## config.mk

```make
export PLATFORM = ihp-sg13g2
export DESIGN_NAME = uart_rx_char
export DESIGN_NICKNAME = d
export VERILOG_FILES = /design/src/rtl/uart_rx_char.sv
export SDC_FILE = /design/constraint.sdc
export NUM_CORES = 1
export LEC_CHECK = 0
export ABC_AREA = 1
export BUFFER_PORTS_ARGS = -buffer_cell sg13g2_buf_4
export CORE_UTILIZATION = 40
export CTS_CLUSTER_SIZE = 5
export DETAILED_ROUTE_END_ITERATION = 10
export PLACE_DENSITY = 0.66
export SYNTH_ARGS = -nofsm -noshare
export SYNTH_HDL_FRONTEND = slang
export SYNTH_SLANG_ARGS = --single-unit
```

## constraint.sdc

```tcl
create_clock -name clk -period 2.13 [get_ports clk]
set_input_delay 0.426 -clock clk [delete_from_list [all_inputs] [get_ports clk]]
set_output_delay 0.426 -clock clk [all_outputs]
set_load 0.02 [all_outputs]
```

## src/rtl/uart_rx_char.sv

```systemverilog
// uart_rx_char: 8N1 serial receiver that feeds the ASCII case converter.
// It synchronizes rxd, times every bit from the middle of the start bit,
// and holds the last good byte on char_out. The byte is marked with a
// one-cycle char_valid pulse. A low stop bit gives a one-cycle frame_err
// pulse, and the receiver then waits for the line to go idle again.
module uart_rx_char #(
    parameter int CLKS_PER_BIT = 16
) (
    input  logic       clk,
    input  logic       rst,
    input  logic       rxd,
    output logic [7:0] char_out,
    output logic       char_valid,
    output logic       frame_err,
    output logic       busy
);

    localparam int HALF  = CLKS_PER_BIT / 2;
    localparam int CNT_W = $clog2(CLKS_PER_BIT);

    localparam logic [CNT_W-1:0] CNT_HALF_LAST = CNT_W'(HALF - 1);
    localparam logic [CNT_W-1:0] CNT_BIT_LAST  = CNT_W'(CLKS_PER_BIT - 1);

    typedef enum logic [2:0] {
        IDLE,
        START,
        DATA,
        STOP,
        BREAK
    } state_t;

    state_t           state, state_next;
    logic [CNT_W-1:0] cnt, cnt_next;
    logic [2:0]       idx, idx_next;
    logic [7:0]       shift, shift_next;
    logic [7:0]       char_next;
    logic             valid_next;
    logic             err_next;
    logic             s1, rxs;

    // Two-flop synchronizer for the asynchronous line; it resets to the idle level.
    always_ff @(posedge clk) begin
        // NOTE: sequential state uses non-blocking assignments, so every flop
        // samples its inputs from before the edge, whatever the statement order.
        if (rst) begin
            s1  <= 1'b1;
            rxs <= 1'b1;
        end else begin
            s1  <= rxd;
            rxs <= s1;
        end
    end

    // State, counters, data path and output strobes. Reset has priority over everything.
    always_ff @(posedge clk) begin
        if (rst) begin
            state      <= IDLE;
            cnt        <= '0;
            idx        <= '0;
            shift      <= '0;
            char_out   <= '0;
            char_valid <= 1'b0;
            frame_err  <= 1'b0;
        end else begin
            state      <= state_next;
            cnt        <= cnt_next;
            idx        <= idx_next;
            shift      <= shift_next;
            char_out   <= char_next;
            char_valid <= valid_next;
            frame_err  <= err_next;
        end
    end

    // Next-state logic. Timing starts from the middle of the start bit, and each
    // later sample is taken a full bit period after the one before.
    always_comb begin
        // NOTE: every signal gets a default value first. A path that does not
        // assign a signal then keeps this value, so no latch is inferred.
        state_next = state;
        cnt_next   = cnt;
        idx_next   = idx;
        shift_next = shift;
        char_next  = char_out;
        valid_next = 1'b0;
        err_next   = 1'b0;

        unique case (state)
            IDLE: begin
                if (!rxs) begin
                    state_next = START;
                    cnt_next   = '0;
                end
            end
            START: begin
                if (cnt == CNT_HALF_LAST) begin
                    cnt_next = '0;
                    if (!rxs) begin
                        state_next = DATA;
                        idx_next   = '0;
                    end else begin
                        // The line went high again before mid-bit, so this was a glitch.
                        state_next = IDLE;
                    end
                end else begin
                    cnt_next = cnt + 1'b1;
                end
            end
            DATA: begin
                if (cnt == CNT_BIT_LAST) begin
                    cnt_next   = '0;
                    shift_next = {rxs, shift[7:1]};
                    idx_next   = idx + 3'd1;
                    if (idx == 3'd7) begin
                        state_next = STOP;
                    end
                end else begin
                    cnt_next = cnt + 1'b1;
                end
            end
            STOP: begin
                if (cnt == CNT_BIT_LAST) begin
                    cnt_next = '0;
                    if (rxs) begin
                        char_next  = shift;
                        valid_next = 1'b1;
                        state_next = IDLE;
                    end else begin
                        err_next   = 1'b1;
                        state_next = BREAK;
                    end
                end else begin
                    cnt_next = cnt + 1'b1;
                end
            end
            BREAK: begin
                // A long low line gives only one error. Wait here until the line is idle.
                if (rxs) begin
                    state_next = IDLE;
                end
            end
            default: begin
                state_next = IDLE;
                cnt_next   = '0;
            end
        endcase
    end

    assign busy = (state != IDLE);

endmodule
```

# Yosys cells after proc, flatten, opt, wreduce, memory -nomap -nowiden
# Index checks and enable logic that the tools add are counted.
[word_totals]
out_inout_bits = 11
register_bits = 30
[classes]
n_mux = 19
reduce_logical = 10
eq_ne = 14
add_sub_neg = 2
bitwise = 3
[op_table]
columns = ["op", "count"]
rows = [
  ["2-to-1 mux 3 bit", 10],
  ["case mux 4 bit (4 select lines)", 1],
  ["case mux 3 bit (5 select lines)", 1],
  ["!= test 2 bit (second input constant)", 7],
  ["2-to-1 mux 4 bit", 3],
  ["== test 3 x 2 -> 1 bit (second input constant)", 2],
  ["== test 3 bit (second input constant)", 2],
  ["case mux 3 bit (2 select lines)", 1],
  ["AND reduction 6 bit", 1],
  ["adder 4 x 1 -> 4 bit (second input constant)", 1],
  ["== test 4 x 3 -> 1 bit (second input constant)", 1],
  ["== test 4 bit (second input constant)", 1],
  ["AND reduction 2 bit", 2],
  ["AND reduction 4 bit", 1],
  ["adder 3 x 1 -> 3 bit (second input constant)", 1],
  ["== test 3 x 1 -> 1 bit (second input constant)", 1],
  ["logical NOT 3 bit", 1],
  ["NOT 1 bit", 3],
  ["AND reduction 3 bit", 1],
  ["nonzero test 3 bit", 1],
  ["OR reduction 3 bit", 1],
  ["2-to-1 mux 1 bit", 2],
  ["2-to-1 mux 2 bit", 1],
  ["nonzero test 2 bit", 1],
  ["OR reduction 2 bit", 1],
]

# Longest topological paths before layout
# Gate-level depths: netlist of run 1.
[logic_depth]
word_depth = 4
mapped_depth = 10
ltp_nobuf = 10

# Least setup slack after synthesis of run 1
# No wires, ideal clock.
[synth_path]
path_kind = "input to register"
startpoint = "input rst"
endpoint = "register char_out[3]"
path_stages = 5
arrival_time_ps = 912
n_path_buf = 2
slack_ps = 1094
setup_ps = 124
path_cell_list = "buf_1 > inv_1 > buf_1 > o21ai_1 > a21oi_1"
[synth_rtl]
columns = ["item", "line", "text"]
rows = [
  ["from (decl)", "10", "input logic rst,"],
  ["to (signal assigned)", "69", "char_out <= char_next;"],
  ["to (decl)", "12", "output logic [7:0] char_out,"],
]

# Worst setup path in the final report of run 1
[layout_path]
startpoint = "register cnt[0]"
endpoint = "register char_out[2]"
[layout_between]
elab_chain_len = 2
[layout_rtl]
columns = ["item", "line", "text"]
rows = [
  ["from (decl)", "33", "logic [CNT_W-1:0] cnt, cnt_next;"],
  ["from (signal assigned)", "66", "cnt <= cnt_next;"],
  ["== test 4 bit", "122", "if (cnt == CNT_BIT_LAST) begin"],
  ["AND reduction 3 bit (no line)", "n/a", ""],
]
# Every way passes these cells.
# A chain may end at the register's enable or synchronous reset.

==> summary.md, run 1 <==
| Metric | Value |
|---|---|
| Min cycle time layout | `around 1.3 ns` |
| Rows | `21` |
| CP Launch Type | `flip-flop` |
| Worst Tran Pin Value | `between 0.2 and 0.25 ns` |
| H-tree depth | `3` |
| Starting Density | `about two fifths` |
| Layout cell share with drive strength beyond 1 | `14.7%` |
| R2R cell count | `7` |
| Hold_ws | `between 0.2 and 0.3 ns` |
| Gpl congestion | `roughly 0.47` |
| First-pass GRT wire length | `6.29 mm` |
| Pre-CTS setup slack | `0.794 ns` |
| Synth top area cells | `dfrbpq_1, a21oi_1, o21ai_1` |
| DRT Pass-1 Iters | `5` |
| IO Count | `14` |
| Post-route cell area | `~3200 um^2` |
| Hold Crit Start | `s1` |
| Area of the core | `approximately 6400 um^2` |
| Cts bufs inserted | `9` |
| # DRC | `0` |
| Ant. Diodes | `0` |
| Synth warn | `1` |
| TNS Setup | `0 ns` |
| CTS root buf | `buf_4` |
| Max Fclk | `approximately 0.75 GHz` |
| Dpl cell area | `~3000 um^2` |
| Worst Setup SP | `cnt[0]` |
| Routed len/inst | `roughly 16 um` |
| Drt via density | `approximately 5.1` |
| Clk Latency, worst-skew pair | `0.22 ns` |
| Hpwl dp | `between 2 and 3 mm` |
| Fin crit share | `62.8%` |
| Die Height | `roughly 120 um` |
| Worst Path Arrival | `between 1 and 1.5 ns` |
| Total GRT Usage | `around 4.3%` |
| Initial drt markers | `29` |
| WL final | `about 3.7 mm` |
| Clock Skews | `about 0.0071 ns` |
| Crit. End Element | `flip-flop` |
| CTS tree | `built` |
| Initial antenna violation count | `0` |
| Critical path destination | `char_out[2]` |
| P_leak | `about 0.22 uW` |
| Most frequent cells in the layout | `dfrbpq_1, tiehi, inv_1` |
| Synth top area share | `a little under three fifths` |
| Status | `finished clean` |
| Metal4 WL post-DR | `just under 60 um` |
| Library cells used by synthesis | `22` |
| Post-synth design cell area | `approximately 2600 um^2` |
| Post-CTS Hold Buffers | `0` |
| Area delta synth->final | `19.2%` |
| Hold crit path type | `reg2reg` |
| Top FF cell, synth | `dfrbpq_1` |
| Die width | `roughly 120 um` |
| Antenna viol nets, final | `0` |
| Avg Inst Size Synth | `approximately 16 um^2` |
| Hold Crit Depth | `1` |
| Worst setup margin | `between 0.7 and 0.8 ns` |
| Power per standard cell area | `around 460 nW/um^2` |
| Max-fanout violation count | `0` |
| IO buf count | `13` |
| FF-to-FF setup slack | `0.79 ns` |
| Reg2reg end | `char_out[2]` |
| Final core occ | `49.1%` |
| Final setup fails | `0` |
| DRT Metal2 WL | `1.97 mm` |
| Max_cap viols | `0` |
| NumNets Final | `227` |
| Largest net degree at the start of global routing | `9` |
| Fin. Hold Viols | `0` |
| Max VDD drop | `approximately 4100 uV` |
| Sequential-to-total area share from yosys stat | `a little under three fifths` |
| Full die area | `13500 um^2` |
| CP Data Required Time | `between 2 and 2.5 ns` |
| Post_cts resized | `0` |
| Vias | `1140` |
| RSZ-0062 raised after global routing | `false` |
| CTS sink cnt | `30` |
| Syn Inst Count | `170` |
| Postcts setup bufs | `0` |
| Reg clk slew, reported paths | `0.04 ns` |
| GRT overflow | `0` |
| Slew margin rel. | `about nine tenths` |
| RR Startpoint | `cnt[0]` |
| Vias in the first global route | `between 1000 and 1500` |
| CP Class | `reg2reg` |
| Register bit total from synthesis | `30` |
| Crit path max fanout | `7` |
| Metal3 routed WL | `~1.6 mm` |
| Slew Limit Fails | `0` |
| TAP cells | `0` |
| Clock Tree Buf Depth | `2` |
| Area leader, netlist | `dfrbpq_1` |
[layer usage]
metal	share of wire [%]	global-route usage, %
Metal2	54	11.5
Metal3	45	6.50
Metal4	1.6	0
Metal5	0	0
[power by group]
| group | switching (uW) | internal, uW | total, uW |
|---|---|---|---|
| registers | 23.8 | 814 | 838 |
| clock network | 132 | 157 | 289 |
| logic | 194 | 138 | 332 |
[critical path: stages, from the launching register on]
cell	delay (ns)
dfrbpq_1	0.22
nand2_2	0.11
nor3_2	0.17
nand3_1	0.23
buf_1	0.18
buf_1	0.15
o21ai_1	0.11
a21oi_1	0.05
[Yosys cell counts, types with 2 or more instances]
library cell / n
a21oi_1: 25
nand2_2: 2
inv_2: 2
buf_1: 2
nor2_1: 7
nor2_2: 4
nor3_1: 4
nand2b_1: 3
inv_1: 26
dfrbpq_1: 30
nand3_1: 7
nand2_1: 22
o21ai_1: 20
buf_4: 3
nor2b_1: 6
[stage by stage]
stage,total power [uW],cells
final,1460,224
after global routing,1540,224
after CTS,1470,224
after detailed placement,1180,213
after global placement,1180,213
after floorplan,1100,199
[worst min-delay path by stage]
stage	end	slack, ns
global route	rxs	0.29
finish	rxs	0.27
floorplan	rxs	0.25
detailed placement	rxs	0.27
global placement	rxs	0.26
CTS	rxs	0.28
[flip-flops by register name, summed over array words and instances, names as in the netlist]
signal,cells
char_out,8
shift,8
cnt,4
idx,3
state,3
char_valid,1
frame_err,1
rxs,1
s1,1
[cell families (layout without fill, tap and decap cells)]
logic type | count (synthesis) | after routing | share of synthesized area [%]
other | 1 | 30 | 0.274
flip-flops | 30 | 30 | 55.5
AND/OR/NAND/NOR | 58 | 58 | 18.9
AO/OA/AOI/OAI | 47 | 47 | 16.4
buffers and inverters | 34 | 59 | 8.97
[final cells by class]
cell class / count / area (um^2)
multi-input cells: 105 / 934
flip-flops and latches: 30 / 1470
tie cells: 30 / 218
repair buffers: 20 / 240
fillers: 377 / 3280
clock buffers: 9 / 131
clock inverters: 2 / 10.9
inverters: 28 / 156
Note: power is estimated with default switching activity, not from simulation.
==> inputs of run 2 (changes only) <==
--- a/config.mk
+++ b/config.mk
@@ -5,7 +5,7 @@
 export SDC_FILE = /design/constraint.sdc
 export NUM_CORES = 1
 export LEC_CHECK = 0
-export ABC_AREA = 1
+export ABC_AREA = 0
 export BUFFER_PORTS_ARGS = -buffer_cell sg13g2_buf_4
 export CORE_UTILIZATION = 40
 export CTS_CLUSTER_SIZE = 5
==> constraint.sdc (replaced) <==
create_clock -name clk -period 1.35 [get_ports clk]
set_input_delay 0.27 -clock clk [delete_from_list [all_inputs] [get_ports clk]]
set_output_delay 0.27 -clock clk [all_outputs]
set_load 0.02 [all_outputs]
==> summary.md, run 2 <==
| Metric | Value |
|---|---|
| Multi-input logic area | `between 1000 and 1500 um^2` |
| Area leader, netlist | `dfrbpq_1` |
| Gpl congestion | `0.453` |
| Int Power | `between 1000 and 1500 uW` |
| Drt via density | `approximately 5.4` |
| Switching fraction of total power | `between 10 and 15%` |
| Synth top area cells | `dfrbpq_1, a21oi_1, nand2_1` |
| CTS root buf | `buf_4` |
| Postcts setup bufs | `0` |
| Worst setup margin | `0.166 ns` |
| Max VDD drop | `roughly 4500 uV` |
| Slew margin rel. | `between 90% and 100%` |
| CP Class | `reg2out` |
| Most frequent cells in the layout | `dfrbpq_1, tiehi, nand2_1` |
| Power per standard cell area | `between 500 and 600 nW/um^2` |
| Placed Cells | `210` |
| Worst Tran Pin Value | `between 0.2 and 0.25 ns` |
| Clock Tree Buf Depth | `2` |
| Net Switching | `roughly 240 uW` |
| Grt Metal3 use | `under 10%` |
| Area delta synth->final | `19.8%` |
| Cts bufs inserted | `9` |
| Global Route Metal2 Usage | `12.4%` |
| TAP cells | `0` |
| Ant. Diodes | `0` |
| Overall power | `between 1500 and 2000 uW` |
| Cell family with most CP delay | `buffers and inverters` |
| Largest registers | `char_out (8), shift (8), cnt (4)` |
| Layout cell share with drive strength beyond 1 | `a little under an eighth` |
| Max_cap viols | `0` |
| Fin crit share | `between 80 and 90%` |
| # DRC | `0` |
| CTS tree | `built` |
| Vias | `around 1200` |
| Pre-CTS setup slack | `0.220 ns` |
| Slew Limit Fails | `0` |
| Full die area | `about 14000 um^2` |
| CP max-delay cell | `dfrbpq_1` |
| Routed len/inst | `18.9 um` |
| Fin. Hold Viols | `0` |
| Hpwl dp | `~3.2 mm` |
| CP Data Required Time | `1.08 ns` |
| Leading cell type by number of instances after synthesis | `dfrbpq_1` |
| Min cycle time layout | `approximately 1.2 ns` |
| CP Launch Type | `flip-flop` |
| Clock Skews | `about 0.0035 ns` |
| Filler Cell Count | `383` |
| Largest net degree at the start of global routing | `9` |
| First-pass GRT wire length | `~7.0 mm` |
| Slowest stage delay, CP | `around 0.20 ns` |
| NumNets Final | `224` |
| Cells along the critical path | `buf_1 > nor2_2 > nand2b_1 > buf_4` |
| FF-to-FF setup slack | `about 0.20 ns` |
| Worst Path Arrival | `approximately 0.91 ns` |
| Post-synth design cell area | `around 2700 um^2` |
| Synth warn | `1` |
| Global routing's busiest layer | `Metal2` |
| Initial drt markers | `46` |
| Max-fanout violation count | `0` |
| Grt Metal4 use | `0%` |
| Crit path buf inv count | `2` |
| Antenna viol nets, final | `0` |
| Syn Inst Count | `about 170` |
| IO buf count | `13` |
| H-tree depth | `3` |
| Sequential Area | `1470 um^2` |
| RSZ-0062 raised after global routing | `false` |
| Post_cts resized | `0` |
| Reg clk slew, reported paths | `about 0.040 ns` |
| Vias in the first global route | `approximately 1200` |
| Sequential-to-total area share from yosys stat | `between 50% and 60%` |
| Register bit total from synthesis | `30` |
| Die width | `roughly 120 um` |
| GRT overflow | `0` |
| Library cells used by synthesis | `26` |
| Sequential share of power | `70.9%` |
| Hold crit path type | `in2reg` |
| CTS sink cnt | `30` |
| Post-CTS Hold Buffers | `0` |
| P_leak | `between 0.2 and 0.25 uW` |
| Starting Density | `41.7%` |
| WL final | `4.18 mm` |
| Area of the core | `6480 um^2` |
| Top FF cell, synth | `dfrbpq_1` |
| List of most frequent post-synthesis cells | `dfrbpq_1, nand2_1, a21oi_1, nand2b_1, nor2_1` |
| Crit path max fanout | `8` |
| Initial antenna violation count | `0` |
| Status | `finished clean` |
| DRT Pass-1 Iters | `4` |
| TNS Setup | `0 ns` |
| Die Height | `around 120 um` |
| IO Count | `14` |
| Clk Latency, worst-skew pair | `roughly 0.22 ns` |
| Clock power share | `roughly a quarter` |
| Avg Inst Size Synth | `~16 um^2` |
| Total GRT Usage | `4.72%` |
| Logic gate share of total power | `under 10%` |
| Max Fclk | `~0.84 GHz` |
| Final setup fails | `0` |
| Rows | `21` |
| Synth top area share | `54.4%` |
| Crit. End Element | `output pin` |
| Final Non-Filler Cells | `221` |
==> run 2: final timing paths <==
check	start	endpoint	cells past startpoint
setup / recovery	state[0]	busy	4
hold / removal	rst	idx[2]	2
setup reg to reg	cnt[0]	char_out[1]	5
hold reg to reg	s1	rxs	1
==> run 2: layer usage <==
metal,wire length [um],up-vias
Metal1,-,661
Metal2,2320,511
Metal3,1770,20
Metal4,85,0
Metal5,0,-
==> run 2: cell type report <==
class                      instances  share of cell area (%)
sequential                        30                    45.4
multi-input combinational        121                    34.2
timing repair buffer              27                    8.96
tie                               30                    6.72
clock buffer                       9                    4.03
clock inverter                     2                   0.336
inverter                           2                   0.336
==> run 2: through the flow <==
stage	util [%]	hold WS [ns]	cell area [um^2]
finish	50.0	0.195	3240
global route	50.0	0.171	3240
CTS	49.9	0.180	3240
detailed placement	47.8	0.282	3090
global placement	47.8	0.274	3090
floorplan	-	0.266	2910
==> run 2: power groups by stage <==
stage,Combinational [uW],Clock [uW],Sequential (uW)
after floorplan,31.5,0,1220
after global placement,43.1,0,1220
after detailed placement,44.2,0,1220
after CTS,44.3,470,1210
after global routing,52.6,508,1210
final,45.6,450,1210
==> run 2: logic make-up (layout without fill, tap and decap cells) <==
kind of cell	after synthesis	count (layout)	synth area share [%]
and+or+nand+nor	86	86	28.3
AOI/OAI and AO/OA	33	33	11.5
xor gates and xnor gates	2	2	1.07
other	1	30	0.268
buffers and inverters	13	40	4.50
DFF	30	30	54.4
==> run 2: worst register-to-register path: stages, from the launching register on <==
cell	delay, ns
dfrbpq_1	0.25
nand4_1	0.23
nor4_2	0.18
buf_1	0.19
nand2b_1	0.11
a21oi_1	0.07
